## src/rtl/rom_arbiter_if.sv

```systemverilog
// Bus bundle for rom_arbiter: ppu and statemachine read channels plus the ROM read port.
// slave = arbiter side, master = requesters/ROM side.
interface rom_arbiter_if #(
  parameter int ADDR_W = 14,
  parameter int DATA_W = 16
);
  logic              ppu_req;
  logic [ADDR_W-1:0] ppu_addr;
  logic              ppu_gnt;
  logic              ppu_valid;
  logic [DATA_W-1:0] ppu_data;

  logic              sm_req;
  logic [ADDR_W-1:0] sm_addr;
  logic              sm_gnt;
  logic              sm_valid;
  logic [DATA_W-1:0] sm_data;

  logic              rom_rd;
  logic [ADDR_W-1:0] rom_addr;
  logic [DATA_W-1:0] rom_q;

  modport slave (
    input  ppu_req, ppu_addr, sm_req, sm_addr, rom_q,
    output ppu_gnt, ppu_valid, ppu_data, sm_gnt, sm_valid, sm_data, rom_rd, rom_addr
  );

  modport master (
    output ppu_req, ppu_addr, sm_req, sm_addr, rom_q,
    input  ppu_gnt, ppu_valid, ppu_data, sm_gnt, sm_valid, sm_data, rom_rd, rom_addr
  );
endinterface

```

## src/rtl/rom_arbiter.sv

```systemverilog
// Shares one synchronous ROM read port between ppu (fixed priority) and statemachine (starvation-forced).
// Optional statistics outputs are enabled by defining ROM_ARB_STATS_EN.
module rom_arbiter #(
  parameter int ADDR_W     = 14,
  parameter int DATA_W     = 16,
  parameter int ROM_LAT    = 2,
  parameter int STARVE_MAX = 8
) (
  input  logic        clock,
  input  logic        reset,
`ifdef ROM_ARB_STATS_EN
  output logic [31:0] stat_ppu_cnt,
  output logic [31:0] stat_sm_cnt,
  output logic [15:0] stat_force_cnt,
  output logic [7:0]  stat_max_wait,
`endif
  rom_arbiter_if.slave bus
);

  localparam int                CNT_W      = $clog2(STARVE_MAX + 1);
  localparam logic [CNT_W-1:0] STARVE_LIM = CNT_W'(STARVE_MAX);

  typedef enum logic {ST_NORMAL, ST_FORCE_SM} state_e;

  typedef struct packed {
    logic valid;
    logic owner;  // 0 = ppu, 1 = sm
  } tag_t;

  state_e            r_state, w_state_next;
  logic [CNT_W-1:0]  r_starve, w_starve_next;
  logic              w_ppu_gnt, w_sm_gnt, w_any_gnt;
  logic              r_rom_rd;
  logic [ADDR_W-1:0] r_rom_addr;
  tag_t              r_tag [ROM_LAT];
  logic              r_ppu_valid, r_sm_valid;
  logic [DATA_W-1:0] r_ppu_data, r_sm_data;

  // NOTE: sequential state uses non-blocking assignments so every flop samples pre-edge values.
  always_ff @(posedge clock) begin
    if (reset) r_state <= ST_NORMAL;
    else       r_state <= w_state_next;
  end

  // The force decision looks at the counter value being latched, so the sm slot lands
  // right after the STARVE_MAX-th denial.
  always_comb begin
    w_state_next = ST_NORMAL;
    if (r_state == ST_NORMAL && w_starve_next == STARVE_LIM) w_state_next = ST_FORCE_SM;
  end

  // NOTE: every always_comb output gets a default first, so no latch can be inferred.
  always_comb begin
    w_ppu_gnt = 1'b0;
    w_sm_gnt  = 1'b0;
    if (!reset) begin
      unique case (r_state)
        ST_NORMAL: begin
          w_ppu_gnt = bus.ppu_req;
          w_sm_gnt  = bus.sm_req & ~bus.ppu_req;
        end
        ST_FORCE_SM: w_sm_gnt = bus.sm_req;
      endcase
    end
  end

  assign w_any_gnt = w_ppu_gnt | w_sm_gnt;

  always_comb begin
    w_starve_next = '0;
    if (bus.sm_req && !w_sm_gnt)
      w_starve_next = (r_starve == STARVE_LIM) ? r_starve : r_starve + 1'b1;
  end

  always_ff @(posedge clock) begin
    if (reset) begin
      r_starve   <= '0;
      r_rom_rd   <= 1'b0;
      r_rom_addr <= '0;
    end else begin
      r_starve <= w_starve_next;
      r_rom_rd <= w_any_gnt;
      if (w_any_gnt) r_rom_addr <= w_ppu_gnt ? bus.ppu_addr : bus.sm_addr;
    end
  end

  // Tag shift; the *_valid registers form its final stage. NOTE: the tag array is flops, not
  // RAM, and is cleared on reset so reads in flight at reset never return.
  always_ff @(posedge clock) begin
    if (reset) begin
      for (int i = 0; i < ROM_LAT; i++) r_tag[i] <= '0;
      r_ppu_valid <= 1'b0;
      r_sm_valid  <= 1'b0;
      r_ppu_data  <= '0;
      r_sm_data   <= '0;
    end else begin
      r_tag[0] <= tag_t'{valid: w_any_gnt, owner: w_sm_gnt};
      for (int i = 1; i < ROM_LAT; i++) r_tag[i] <= r_tag[i-1];
      r_ppu_valid <= r_tag[ROM_LAT-1].valid & ~r_tag[ROM_LAT-1].owner;
      r_sm_valid  <= r_tag[ROM_LAT-1].valid &  r_tag[ROM_LAT-1].owner;
      if (r_tag[ROM_LAT-1].valid && !r_tag[ROM_LAT-1].owner) r_ppu_data <= bus.rom_q;
      if (r_tag[ROM_LAT-1].valid &&  r_tag[ROM_LAT-1].owner) r_sm_data  <= bus.rom_q;
    end
  end

  assign bus.ppu_gnt   = w_ppu_gnt;
  assign bus.sm_gnt    = w_sm_gnt;
  assign bus.rom_rd    = r_rom_rd;
  assign bus.rom_addr  = r_rom_addr;
  assign bus.ppu_valid = r_ppu_valid;
  assign bus.sm_valid  = r_sm_valid;
  assign bus.ppu_data  = r_ppu_data;
  assign bus.sm_data   = r_sm_data;

`ifdef ROM_ARB_STATS_EN
  logic [31:0] r_stat_ppu, r_stat_sm, w_wait_ext;
  logic [15:0] r_stat_force;
  logic [7:0]  r_stat_wait, w_wait_clip;

  assign w_wait_ext  = 32'(w_starve_next);
  assign w_wait_clip = (w_wait_ext > 32'd255) ? 8'hFF : w_wait_ext[7:0];

  always_ff @(posedge clock) begin
    if (reset) begin
      r_stat_ppu   <= '0;
      r_stat_sm    <= '0;
      r_stat_force <= '0;
      r_stat_wait  <= '0;
    end else begin
      if (w_ppu_gnt && r_stat_ppu != '1) r_stat_ppu <= r_stat_ppu + 1'b1;
      if (w_sm_gnt  && r_stat_sm  != '1) r_stat_sm  <= r_stat_sm + 1'b1;
      if (r_state == ST_NORMAL && w_state_next == ST_FORCE_SM && r_stat_force != '1)
        r_stat_force <= r_stat_force + 1'b1;
      if (w_wait_clip > r_stat_wait) r_stat_wait <= w_wait_clip;
    end
  end

  assign stat_ppu_cnt   = r_stat_ppu;
  assign stat_sm_cnt    = r_stat_sm;
  assign stat_force_cnt = r_stat_force;
  assign stat_max_wait  = r_stat_wait;
`endif

endmodule

```

## src/flat_wrapper.sv

```systemverilog
// flat-port wrapper written by rule: the top's interface ports become plain ports
module rom_arbiter_flat 
#(
  parameter int ADDR_W     = 14,
  parameter int DATA_W     = 16,
  parameter int ROM_LAT    = 2,
  parameter int STARVE_MAX = 8
)
  (clock, reset, bus_ppu_req, bus_ppu_addr, bus_sm_req, bus_sm_addr, bus_rom_q, bus_ppu_gnt, bus_ppu_valid, bus_ppu_data, bus_sm_gnt, bus_sm_valid, bus_sm_data, bus_rom_rd, bus_rom_addr);
  rom_arbiter_if #(.ADDR_W(ADDR_W), .DATA_W(DATA_W)) bus_i ();
  input  logic clock;
  input  logic reset;
  input wire logic [$bits(bus_i.ppu_req)-1:0] bus_ppu_req;
  input wire logic [$bits(bus_i.ppu_addr)-1:0] bus_ppu_addr;
  input wire logic [$bits(bus_i.sm_req)-1:0] bus_sm_req;
  input wire logic [$bits(bus_i.sm_addr)-1:0] bus_sm_addr;
  input wire logic [$bits(bus_i.rom_q)-1:0] bus_rom_q;
  output wire logic [$bits(bus_i.ppu_gnt)-1:0] bus_ppu_gnt;
  output wire logic [$bits(bus_i.ppu_valid)-1:0] bus_ppu_valid;
  output wire logic [$bits(bus_i.ppu_data)-1:0] bus_ppu_data;
  output wire logic [$bits(bus_i.sm_gnt)-1:0] bus_sm_gnt;
  output wire logic [$bits(bus_i.sm_valid)-1:0] bus_sm_valid;
  output wire logic [$bits(bus_i.sm_data)-1:0] bus_sm_data;
  output wire logic [$bits(bus_i.rom_rd)-1:0] bus_rom_rd;
  output wire logic [$bits(bus_i.rom_addr)-1:0] bus_rom_addr;
  assign bus_i.ppu_req = bus_ppu_req;
  assign bus_i.ppu_addr = bus_ppu_addr;
  assign bus_i.sm_req = bus_sm_req;
  assign bus_i.sm_addr = bus_sm_addr;
  assign bus_i.rom_q = bus_rom_q;
  assign bus_ppu_gnt = bus_i.ppu_gnt;
  assign bus_ppu_valid = bus_i.ppu_valid;
  assign bus_ppu_data = bus_i.ppu_data;
  assign bus_sm_gnt = bus_i.sm_gnt;
  assign bus_sm_valid = bus_i.sm_valid;
  assign bus_sm_data = bus_i.sm_data;
  assign bus_rom_rd = bus_i.rom_rd;
  assign bus_rom_addr = bus_i.rom_addr;
  rom_arbiter #(.ADDR_W(ADDR_W), .DATA_W(DATA_W), .ROM_LAT(ROM_LAT), .STARVE_MAX(STARVE_MAX)) u_core (.clock(clock), .reset(reset), .bus(bus_i));
endmodule
```

## config.mk

```make
export PLATFORM = asap7
export DESIGN_NAME = rom_arbiter_flat
export DESIGN_NICKNAME = d
export VERILOG_FILES = /design/src/rtl/rom_arbiter_if.sv /design/src/rtl/rom_arbiter.sv /design/src/flat_wrapper.sv
export SDC_FILE = /design/constraint.sdc
export NUM_CORES = 1
export LEC_CHECK = 0
export CELL_PAD_IN_SITES_DETAIL_PLACEMENT = 1
export CELL_PAD_IN_SITES_GLOBAL_PLACEMENT = 2
export CORE_ASPECT_RATIO = 1.1
export CORE_MARGIN = 2
export CORE_UTILIZATION = 36
export CORNER = BC
export CTS_BUF_LIST = BUFx2_ASAP7_75t_R BUFx4_ASAP7_75t_R BUFx8_ASAP7_75t_R
export CTS_CLUSTER_SIZE = 16
export DETAILED_ROUTE_END_ITERATION = 16
export DONT_BUFFER_PORTS = 1
export GPL_TIMING_DRIVEN = 1
export PLACE_DENSITY = 0.9
export REMOVE_ABC_BUFFERS = 1
export SLEW_MARGIN = 10
export SYNTH_ARGS = -nofsm -noshare
export SYNTH_HDL_FRONTEND = slang
export SYNTH_SLANG_ARGS = --single-unit
```

## constraint.sdc

```tcl
# times in ps, capacitances in fF
create_clock -name clock -period 150 [get_ports clock]
set_clock_uncertainty 10 [all_clocks]
set_input_delay 7.5 -clock clock [delete_from_list [all_inputs] [get_ports clock]]
set_output_delay 7.5 -clock clock [all_outputs]
set_load 5 [all_outputs]
```

==> results.rst, run 1 <==
.. list-table::
   :header-rows: 1

   * - Metric
     - Value
   * - Outcome
     - complete, but fails checks
   * - Violated checks
     - setup timing
   * - Inserted Clock Buffers
     - 9
   * - GRT Resource Usage Total
     - 0.0660
   * - Maximum VDD drop
     - 6.18 mV
   * - Worst-skew pair later-pin latency
     - between 40 and 50 ps
   * - Pre-antenna DRT Iters
     - 4
   * - Worst Path Class, Setup
     - reg2out
   * - Top-Level Pins
     - 99
   * - Die width
     - roughly 13 um
   * - Number of storage elements in the synthesis netlist
     - 57
   * - Largest cells by area after synthesis
     - DFFHQNx1_ASAP7_75t_R, OA211x2_ASAP7_75t_R, INVx1_ASAP7_75t_R, AO221x1_ASAP7_75t_R, NAND2x1_ASAP7_75t_R
   * - Placement-stage cell area
     - about 36 um2
   * - Vias per cell
     - around 6.3
   * - First-pass GRT wire length
     - around 1600 um
   * - Relative slew margins
     - 0.675
   * - Critical path launch point type
     - register
   * - Violation count after the first detailed-route iteration
     - ~110
   * - Layout Area Growth over Synthesis
     - 44.5%
   * - CP peak stage delay
     - about 44 ps
   * - Drc violations
     - 0
   * - Tightest Pin Transition
     - 104 ps
   * - Relative contribution of the clock network to total power
     - 0.315
   * - Top cell type by total area after synthesis
     - DFFHQNx1_ASAP7_75t_R
   * - Mean post-synth cell area
     - 0.133 um2
   * - Antenna violation net count after detailed routing
     - 0
   * - Total detailed-routing wirelength
     - around 1200 um
   * - Maximum fanout along the worst path
     - 3
   * - Yosys synthesis warning count
     - 1
   * - Hold Path Class
     - in2reg
   * - Number of standard-cell rows in the floorplan
     - 37
   * - Total buffers and inverters traversed by the critical path
     - 0
   * - Yosys top cell area share
     - 0.479
   * - Dominant cell by count in the synthesized netlist
     - DFFHQNx1_ASAP7_75t_R
   * - Most instantiated cells after synthesis
     - DFFHQNx1_ASAP7_75t_R, INVx1_ASAP7_75t_R, OA211x2_ASAP7_75t_R
   * - Critical path, cell by cell
     - NAND2x1, AND3x4
   * - Core ar.
     - between 90 and 100 um2
   * - Largest delay share family, worst path
     - simple AND/OR/NAND/NOR gates
   * - Sequential Power Share
     - 0.481
   * - Worst Path Required
     - ~130 ps
   * - Number of port buffers
     - 0
   * - Overall die height
     - between 10 and 15 um
   * - Leakage power figure
     - 29.6 nW
   * - Post-Route Utilization
     - 0.540
   * - Fraction of layout cells with a size suffix above 1
     - 0.582
   * - H-tree levels
     - 3
   * - Summed instance area of the synthesized netlist
     - between 30 and 40 um2
   * - TritonCTS clock tree
     - built
   * - Period utilization
     - 1.04
   * - Peak Freq
     - about 6400 MHz
   * - Critical path's slowest cell
     - DFFHQNx1_ASAP7_75t_R
   * - Total congestion overflow
     - 0
   * - Sequential-to-total area share from yosys stat
     - 0.479
   * - Combinational fraction of design power
     - 0.205
   * - Number of hold violations in the final report
     - 0
   * - Endpoint type of the worst setup path
     - primary output
   * - Synth cell types
     - 20
   * - Unrepaired setup endpoints after global routing
     - true
   * - Max Buffers Root-to-Sink
     - 2
   * - Total via count in the routed design
     - 3226
   * - Diodes inserted
     - 0
   * - Count of endpoints failing setup in the final report
     - 4
   * - Vias in the first global route
     - about 2.9k
   * - Clock sink count
     - 57
   * - Sum of internal, switching and leakage power
     - roughly 0.0013 W
   * - Total power per unit cell area
     - between 20000 and 30000 mW/mm2
   * - Time the worst path needs with I/O delays and setup
     - about 160 ps
   * - Cell chosen for the clock root
     - BUFx2_ASAP7_75t_R
   * - Number of filler cells placed in the layout
     - 697
   * - Initial core utilization
     - 0.374
   * - Number of nets in the layout
     - 478
   * - Most used flip-flop cell after synthesis
     - DFFHQNx1_ASAP7_75t_R
   * - Post-route non-filler standard cell count
     - ~500
   * - Net Sw Power
     - roughly 0.00036 W
   * - # Max-Cap Violations
     - 0
   * - Post-route design area
     - between 50 and 60 um2
   * - Final worst setup slack
     - -5.41 ps
   * - Worst hold margin
     - between 2 and 3 ps
   * - Pin count of the biggest net entering global routing
     - 35
   * - Footprint of the flip-flops and latches
     - roughly 17 um2
   * - Total placed cells including tap cells
     - approximately 330
   * - Clock transition at path regs
     - 23 ps
   * - Gate Count Post-Synth
     - approximately 260
   * - Drt wl/cell
     - 2.37 um
   * - Critical path arrival
     - 138 ps
   * - Footprint of the multi-input gates
     - 14.0 um2
   * - Final number of max-transition violations
     - 0
   * - Switching share of power
     - 0.282
   * - Share of async-settable or async-resettable flops after synthesis
     - 0
   * - Placed wire-length estimate
     - roughly 650 um
   * - Die footprint
     - roughly 190 um2
   * - Routability congestion estimate from global placement
     - between 0.5 and 0.6
   * - P_int
     - around 0.0009 W
-- path summary, 6_finish.rpt --
check | from | to | slack [ps] | cells past startpoint
setup / recovery | u_core.r_state$_SDFF_PP0_ | bus_sm_gnt | -5 | 2
hold / removal | bus_sm_addr[6] | u_core.bus.rom_addr[6]$_SDFFE_PP0P_ | 3 | 4
setup reg to reg | u_core.r_state$_SDFF_PP0_ | u_core.r_tag[0][0]$_SDFF_PP0_ | -2 | 6
hold reg to reg | u_core.r_tag[0][2]$_SDFF_PP0_ | u_core.bus.ppu_valid$_SDFF_PP0_ | 29 | 1
-- placed cells by master (no fill, tap or decap), types with 3 or more instances in the layout --
cell type             synthesis  layout
AND2x2_ASAP7_75t_R            5       3
AND3x1_ASAP7_75t_R            5       3
AO221x1_ASAP7_75t_R          14      14
BUFx2_ASAP7_75t_R            11     172
BUFx3_ASAP7_75t_R             5      12
BUFx6f_ASAP7_75t_R            3       5
BUFx8_ASAP7_75t_R             0       3
DFFHQNx1_ASAP7_75t_R         57      57
INVx1_ASAP7_75t_R            52      52
NAND2x1_ASAP7_75t_R          18      18
NOR2x1_ASAP7_75t_R           18      18
OA211x2_ASAP7_75t_R          47      47
OR3x1_ASAP7_75t_R            17      17
-- worst reg2reg max path, stage by stage, from the launching register on --
cell                  delay [ps]
DFFHQNx1_ASAP7_75t_R          44
NAND2x1_ASAP7_75t_R           22
BUFx3_ASAP7_75t_R             17
BUFx3_ASAP7_75t_R             11
BUFx3_ASAP7_75t_R             11
AND3x1_ASAP7_75t_R            18
BUFx3_ASAP7_75t_R             13
-- kinds of logic (layout without fill, tap and decap cells) --
kind of cell    after synthesis  in the layout  synth area share
buf+inv                      73            247             0.123
compound gates               65             65             0.229
flops                        57             57             0.479
simple gates                 65             65             0.164
xor+xnor                      1              1           0.00462
-- routing by layer --
layer	share of wire	track usage	vias to the layer above	wire (um)
M1	-	-	1215	-
M2	0.32	0.116	1683	382
M3	0.48	0.123	268	578
M4	0.16	0.0608	60	190
M5	0.046	0.0269	0	55
M6	0	0	0	0
M7	0	0	-	0
-- stage by stage --
| stage | worst slack [ps] | TNS, ps |
|---|---|---|
| 2_1_floorplan | -35.3 | -1447 |
| 4_1_cts | -9.12 | -14.9 |
| 6_report | -5.41 | -11.6 |
| 3_3_place_gp | 4.95 | 0 |
| 3_5_place_dp | 3.28 | 0 |
| 5_1_grt | -10.4 | -34.3 |
-- area by class of cell --
class,count,area share
Clock buffer,14,0.0265
Clock inverter,2,0.00262
Multi-Input combinational cell,131,0.280
Tap cell,74,0.0430
Timing Repair Buffer,178,0.270
Sequential cell,57,0.332
Inverter,53,0.0465
-- state kept, by name (all words and copies together), names as in the netlist --
name,cells
u_core.bus.rom_addr,14
u_core.bus.sm_valid,1
u_core.r_tag,4
u_core.bus.ppu_data,16
u_core.bus.ppu_valid,1
u_core.r_starve,4
u_core.bus.sm_data,16
u_core.r_state,1
-- power by group through the flow --
stage / logic (W) / registers (W) / clock network [W]
after floorplan: 0.000128 / 0.000640 / 0
after global placement: 0.000148 / 0.000639 / 0
after CTS: 0.000221 / 0.000617 / 0.000402
after detailed placement: 0.000150 / 0.000639 / 0
final: 0.000263 / 0.000618 / 0.000405
after global routing: 0.000274 / 0.000619 / 0.000426
-- timing repair --
item,CTS,global route
resized for setup,5,3
hold buffers,102,60
hold endpoints to repair,57,33
pin swaps,3,3
setup buffers,3,3
setup endpoints to repair,2,5
No activity file was read; power rests on OpenSTA's default activity.
==> run 2: changes to the inputs <==
==> constraint.sdc (replaced) <==
# times in ps, capacitances in fF
create_clock -name clock -period 150 [get_ports clock]
set_clock_uncertainty 10 [all_clocks]
set_input_delay 30 -clock clock [delete_from_list [all_inputs] [get_ports clock]]
set_output_delay 30 -clock clock [all_outputs]
set_load 5 [all_outputs]
==> run 2 against run 1 <==
The run still ends with setup timing unresolved. Clock power fell by 10%. Final cell count down 11%. Worst hold slack improved by 0.86 ps. Combinational power fell by 16%. Register-to-register slack gained 5 ps. Total power decreased by 6.5%. Critical path type unchanged. Largest cell class unchanged.
==> results.rst, run 2 (synthesized netlist as in run 1, its figures left out) <==
.. list-table::
   :header-rows: 1

   * - Metric
     - Value
   * - Outcome
     - complete, but fails checks
   * - Violated checks
     - setup timing
   * - Die footprint
     - 191 um2 (unchanged)
   * - Maximum VDD drop
     - 6.05 mV (-2.0%)
   * - Final number of max-transition violations
     - 0 (unchanged)
   * - Placed wire-length estimate
     - 647 um (-0.58%)
   * - TritonCTS clock tree
     - built
   * - Period utilization
     - 1.12 (+0.0812)
   * - Final worst setup slack
     - -17.6 ps (-12.2 ps)
   * - Pin count of the biggest net entering global routing
     - 34 (-2.9%)
   * - Worst-skew pair later-pin latency
     - 43 ps (about the same)
   * - Critical path's slowest cell
     - DFFHQNx1_ASAP7_75t_R
   * - Leakage power figure
     - 30.2 nW (+2.0%)
   * - Fraction of layout cells with a size suffix above 1
     - 0.611 (+0.0295)
   * - H-tree levels
     - 3 (unchanged)
   * - Sum of internal, switching and leakage power
     - 0.00120 W (-6.5%)
   * - GRT Resource Usage Total
     - 0.0603 (-0.00565)
   * - Post-Route Utilization
     - 0.505 (-0.0357)
   * - Clock sink count
     - 57 (unchanged)
   * - Tightest Pin Transition
     - 45.5 ps (-58.5 ps)
   * - Worst Path Class, Setup
     - reg2out
   * - Max Buffers Root-to-Sink
     - 2 (unchanged)
   * - Drt wl/cell
     - 2.31 um (-2.5%)
   * - Source of the worst hold timing path
     - reset
   * - Routability congestion estimate from global placement
     - 0.557 (+0.32%)
   * - Drc violations
     - 0 (unchanged)
   * - Routed M2 length
     - 349 um (-8.6%)
   * - Launch point of the worst path
     - u_core.r_state$_SDFF_PP0_
   * - M3 WL post-DR
     - 473 um (-18%)
   * - Inserted Clock Buffers
     - 9 (unchanged)
   * - Violation count after the first detailed-route iteration
     - 107 (unchanged)
   * - Number of port buffers
     - 0 (unchanged)
   * - Critical path, cell by cell
     - NAND2x1, AND3x4
   * - Pre-antenna DRT Iters
     - 4 (unchanged)
   * - Critical path arrival
     - 128 ps (-10 ps)
   * - Vias in the first global route
     - 2673 (-7.6%)
   * - Critical path launch point type
     - register
   * - Top-Level Pins
     - 99 (unchanged)
   * - Worst Path Required
     - 110 ps (-23 ps)
   * - Final TNS setup
     - -32.1 ps (-20.5 ps)
   * - Total detailed-routing wirelength
     - 1050 um (-13%)
   * - Length of routed M4 wiring
     - 181 um (-4.7%)
   * - Most common cell after layout, fill and taps aside
     - BUFx2_ASAP7_75t_R
   * - Relative slew margins
     - 0.858 (+0.183)
   * - Largest delay share family, worst path
     - flip-flops
   * - First-pass GRT wire length
     - 1460 um (-8.4%)
   * - Hold Path Class
     - in2reg
   * - Diodes inserted
     - 0 (unchanged)
   * - # Max-Cap Violations
     - 0 (unchanged)
   * - Vias per cell
     - 6.31 (-0.37%)
   * - Highest routing layer actually used
     - M5
   * - Worst flop-to-flop path startpoint
     - u_core.r_tag[0][3]$_SDFF_PP0_
   * - Initial core utilization
     - 0.374 (unchanged)
   * - Total power per unit cell area
     - 25700 mW/mm2 (+0.15%)
   * - Antenna violation net count after detailed routing
     - 0 (unchanged)
   * - Die width
     - 13.4 um (unchanged)
   * - Cell chosen for the clock root
     - BUFx2_ASAP7_75t_R
   * - Number of nets in the layout
     - 422 (-12%)
   * - Core ar.
     - 92.8 um2 (unchanged)
   * - Endpoint type of the worst setup path
     - primary output
   * - Layout Area Growth over Synthesis
     - 35.0%
   * - Unrepaired setup endpoints after global routing
     - true
   * - Post-Place Worst Slack
     - 3.90 ps (+0.619 ps)
   * - Worst hold margin
     - 3.60 ps (+0.857 ps)
   * - Commonest non-fill, non-tap cells in the layout
     - BUFx2_ASAP7_75t_R, DFFHQNx1_ASAP7_75t_R, OA211x2_ASAP7_75t_R
   * - Total buffers and inverters traversed by the critical path
     - 0 (unchanged)
   * - CP peak stage delay
     - 43 ps (about the same)
   * - Number of hold violations in the final report
     - 0 (unchanged)
   * - Count of endpoints failing setup in the final report
     - 2 (-2)
   * - Peak Freq
     - 5970 MHz (-7.3%)
   * - Overall die height
     - 14.3 um (unchanged)
   * - Clock transition at path regs
     - 22 ps (about the same)
   * - Total congestion overflow
     - 0 (unchanged)
   * - Maximum fanout along the worst path
     - 2 (-1)
   * - Number of standard-cell rows in the floorplan
     - 37 (unchanged)
   * - Time the worst path needs with I/O delays and setup
     - 168 ps (+12.2 ps)
   * - Total via count in the routed design
     - 2854 (-12%)
==> run 2: changes by cell type in the layout (fill, tap and decap cells not counted) <==
| cell | change |
|---|---|
| BUFx2_ASAP7_75t_R | -78 |
| BUFx3_ASAP7_75t_R | +20 |
| BUFx6f_ASAP7_75t_R | +1 |
| BUFx8_ASAP7_75t_R | -1 |
| INVx1_ASAP7_75t_R | -35 |
| INVx2_ASAP7_75t_R | +36 |
| OR2x2_ASAP7_75t_R | -1 |
| OR2x6_ASAP7_75t_R | +1 |
==> run 2: final timing paths <==
| kind | slack, ps | endpoint | depth (start not counted) |
|---|---|---|---|
| worst max-delay path | -18 | bus_sm_gnt | 2 |
| worst min-delay path | 4 | u_core.r_tag[0][3]$_SDFF_PP0_ | 4 |
| worst max register to register | 3 | u_core.bus.ppu_data[10]$_SDFFE_PP0P_ | 4 |
| worst min register to register | 23 | u_core.r_tag[0][2]$_SDFF_PP0_ | 1 |
==> run 2: repair_timing <==
item	CTS	global route
hold buffers	72	10
hold endpoints to repair	52	10
endpoints found under the setup margin	29	47
pin swaps	3	1
gates cloned	0	2
setup buffers	1	25
gates resized for setup	32	11
==> run 2: worst min-delay path, cell delays in order <==
cell and delay (ps):
BUFx2_ASAP7_75t_R 10, BUFx2_ASAP7_75t_R 13, NOR2x1_ASAP7_75t_R 6, BUFx2_ASAP7_75t_R 12
==> run 2: layer usage <==
layer / vias up / track usage
M7: - / 0
M4: 38 / 0.0616
M2: 1512 / 0.109
M3: 202 / 0.108
M1: 1102 / -
M6: 0 / 0
M5: 0 / 0.0221
==> run 2: cell type report <==
cell class / instances / area, um2
clock buffer: 12 / 1.08
clock inverter: 3 / 0.190
fill: 643 / 46.0
inverter: 53 / 2.84
multi-input combinational: 131 / 14.1
sequential: 57 / 16.6
tap: 74 / 2.16
timing repair buffer: 122 / 9.80
==> run 2: through the flow <==
step,cell area (um2),std cells
after global routing,46.8,452
after detailed placement,36.2,327
after floorplan,32.7,241
after global placement,36.2,327
after CTS,43.5,415
final,46.8,452
==> run 2: power breakdown <==
part / internal [W] / switching, W / leakage, nW
combinational: 0.000105 / 0.000115 / 20.0
clock: 0.000155 / 0.000209 / 0.853
sequential: 0.000602 / 0.0000166 / 9.28
==> run 3: changes to the inputs <==
SKIP_CTS_REPAIR_TIMING = 1   (was not set)
==> run 3 against run 2 <==
Global-route usage is 0.80 points lower. Critical path depth stayed put. Utilization is 0.58 points lower. Total power hardly changed. Register-to-register slack better by 4 ps. Final area is 1.2% lower. Clock-buffer cell count stayed put. Fmax is 0.28% lower. First-iteration DRC count is 10% higher. Sequential share of layout area is 0.41 points higher. The run still ends with setup timing unresolved. Combinational power hardly changed. Sequential cell count stayed put.
==> results.rst, run 3 (synthesized netlist as in run 1, its figures left out) <==
.. list-table::
   :header-rows: 1

   * - Metric
     - Value
   * - Outcome
     - complete, but fails checks
   * - Violated checks
     - setup timing
   * - Cell chosen for the clock root
     - BUFx2_ASAP7_75t_R
   * - M3 WL post-DR
     - 462 um (-2.3%)
   * - Pin count of the biggest net entering global routing
     - 34 (unchanged)
   * - Vias in the first global route
     - 2256 (-16%)
   * - Routability congestion estimate from global placement
     - 0.557 (unchanged)
   * - Overall die height
     - 14.3 um (unchanged)
   * - Tightest Pin Transition
     - 45.6 ps (+0.0754 ps)
   * - Commonest non-fill, non-tap cells in the layout
     - BUFx2_ASAP7_75t_R, DFFHQNx1_ASAP7_75t_R, OA211x2_ASAP7_75t_R
   * - Length of routed M4 wiring
     - 184 um (+1.7%)
   * - Drc violations
     - 0 (unchanged)
   * - Worst reg2reg endpoint
     - u_core.bus.rom_addr[9]$_SDFFE_PP0P_
   * - Period utilization
     - 1.12 (+0.00308)
   * - Die width
     - 13.4 um (unchanged)
   * - Footprint of the multi-input gates
     - 14.0 um2 (-0.72%)
   * - Die footprint
     - 191 um2 (unchanged)
   * - Footprint of the flip-flops and latches
     - 16.6 um2 (unchanged)
   * - Post-Place Worst Slack
     - 3.90 ps (unchanged)
   * - Peak Freq
     - 5950 MHz (-0.28%)
   * - Leakage power figure
     - 29.1 nW (-3.6%)
   * - H-tree levels
     - 3 (unchanged)
   * - Clock transition at path regs
     - 22 ps (about the same)
   * - Total via count in the routed design
     - 2873 (+0.67%)
   * - Critical Path Sink
     - bus_sm_gnt
   * - Vias per cell
     - 6.43 (+1.8%)
   * - Most common cell after layout, fill and taps aside
     - BUFx2_ASAP7_75t_R
   * - Top-Level Pins
     - 99 (unchanged)
   * - Core ar.
     - 92.8 um2 (unchanged)
   * - Launch point of the worst path
     - u_core.r_state$_SDFF_PP0_
   * - Layout Area Growth over Synthesis
     - 33.4%
   * - Antenna violation net count after detailed routing
     - 0 (unchanged)
   * - # Max-Cap Violations
     - 0 (unchanged)
   * - Count of endpoints failing setup in the final report
     - 2 (unchanged)
   * - Diodes inserted
     - 0 (unchanged)
   * - TritonCTS clock tree
     - built
   * - Unrepaired setup endpoints after global routing
     - true
   * - Number of filler cells placed in the layout
     - 638 (-0.78%)
   * - Inserted Clock Buffers
     - 9 (unchanged)
   * - Routed M2 length
     - 342 um (-2.0%)
   * - Drt wl/cell
     - 2.36 um (+2.1%)
   * - Final worst setup slack
     - -18.1 ps (-0.462 ps)
   * - Relative slew margins
     - 0.858 (about the same)
   * - Critical path arrival
     - 128 ps (about the same)
   * - Clock sink count
     - 57 (unchanged)
   * - Worst-skew pair later-pin latency
     - 44 ps (about the same)
   * - Number of hold violations in the final report
     - 0 (unchanged)
   * - Total congestion overflow
     - 0 (unchanged)
   * - Final number of max-transition violations
     - 0 (unchanged)
   * - Critical path launch point type
     - register
   * - Violation count after the first detailed-route iteration
     - 118 (+10%)
   * - GRT Resource Usage Total
     - 0.0524 (-0.00797)
   * - Number of port buffers
     - 0 (unchanged)
   * - Initial core utilization
     - 0.374 (unchanged)
   * - Number of standard-cell rows in the floorplan
     - 37 (unchanged)
   * - Time the worst path needs with I/O delays and setup
     - 168 ps (+0.462 ps)
   * - Pre-antenna DRT Iters
     - 4 (unchanged)
   * - Total detailed-routing wirelength
     - 1060 um (+0.96%)
   * - First-pass GRT wire length
     - 1250 um (-15%)
   * - Endpoint type of the worst setup path
     - primary output
   * - Depth of the most critical reg-to-reg path
     - 4 (unchanged)
   * - Max Buffers Root-to-Sink
     - 2 (unchanged)
   * - Hold Path Class
     - in2reg
   * - Placed wire-length estimate
     - 647 um (unchanged)
   * - Worst setup slack for register-to-register paths
     - 7 ps (+4 ps)
   * - Worst Path Required
     - 110 ps (about the same)
   * - Total power per unit cell area
     - 26000 mW/mm2 (+1.3%)
   * - Maximum fanout along the worst path
     - 2 (unchanged)
   * - Fraction of layout cells with a size suffix above 1
     - 0.603 (-0.00789)
   * - Number of nets in the layout
     - 417 (-1.2%)
   * - Worst Path Class, Setup
     - reg2out
   * - Worst flop-to-flop path startpoint
     - u_core.r_state$_SDFF_PP0_
   * - Maximum VDD drop
     - 6.62 mV (+9.4%)
   * - Final TNS setup
     - -35.1 ps (-2.91 ps)
-- run 3: cell count changes in the layout (fill, tap and decap cells not counted), sizes merged --
| cell | change |
|---|---|
| BUF | -5 |
-- run 3: metrics by stage --
| stage | power (W) | hold WS (ps) | utilization | std cells | area, um2 |
|---|---|---|---|---|---|
| 5_1_grt | 0.00124 | 0.263 | 0.499 | 447 | 46.3 |
| 2_1_floorplan | 0.000768 | 15.2 | - | 241 | 32.7 |
| 3_5_place_dp | 0.000790 | 15.9 | 0.391 | 327 | 36.2 |
| 4_1_cts | 0.00114 | -34.0 | 0.404 | 342 | 37.5 |
| 3_3_place_gp | 0.000788 | 15.8 | 0.391 | 327 | 36.2 |
| 6_report | 0.00120 | 3.18 | 0.499 | 447 | 46.3 |
-- run 3: layout make-up --
cell class              count  share of cell area
repair buffers            117               0.202
clock inverters             3             0.00410
flip-flops and latches     57               0.359
inverters                  53              0.0614
clock buffers              12              0.0233
multi-input cells         131               0.303
well taps                  74              0.0466
-- run 3: worst max-delay path, cell delays in order, from the launching register on --
cell,delay (ps)
DFFHQNx1_ASAP7_75t_R,43
NAND2x1_ASAP7_75t_R,15
AND3x4_ASAP7_75t_R,25
-- run 3: report_power, final --
group          internal (W)  switching, W
Clock              0.000155      0.000207
Combinational      0.000106      0.000116
Sequential         0.000603     0.0000170
Total              0.000863      0.000341
-- run 3: how the worst min path moves through the flow --
stage / from / to / cells past startpoint
after floorplan: reset / u_core.r_tag[0][2]$_SDFF_PP0_ / 1
after global placement: reset / u_core.r_tag[0][3]$_SDFF_PP0_ / 1
after detailed placement: reset / u_core.r_tag[0][3]$_SDFF_PP0_ / 1
after CTS: reset / u_core.r_tag[0][3]$_SDFF_PP0_ / 1
after global routing: reset / u_core.r_tag[0][3]$_SDFF_PP0_ / 4
final: reset / u_core.r_tag[0][3]$_SDFF_PP0_ / 4
-- run 3: metal layers --
layer / GRT usage / vias to the layer above / part of all wire
M5: 0.0239 / 4 / 0.051
M1: - / 1092 / -
M3: 0.0814 / 235 / 0.44
M4: 0.0616 / 54 / 0.17
M7: 0 / - / 0.0047
M6: 0 / 6 / 0.0047
M2: 0.0972 / 1482 / 0.32
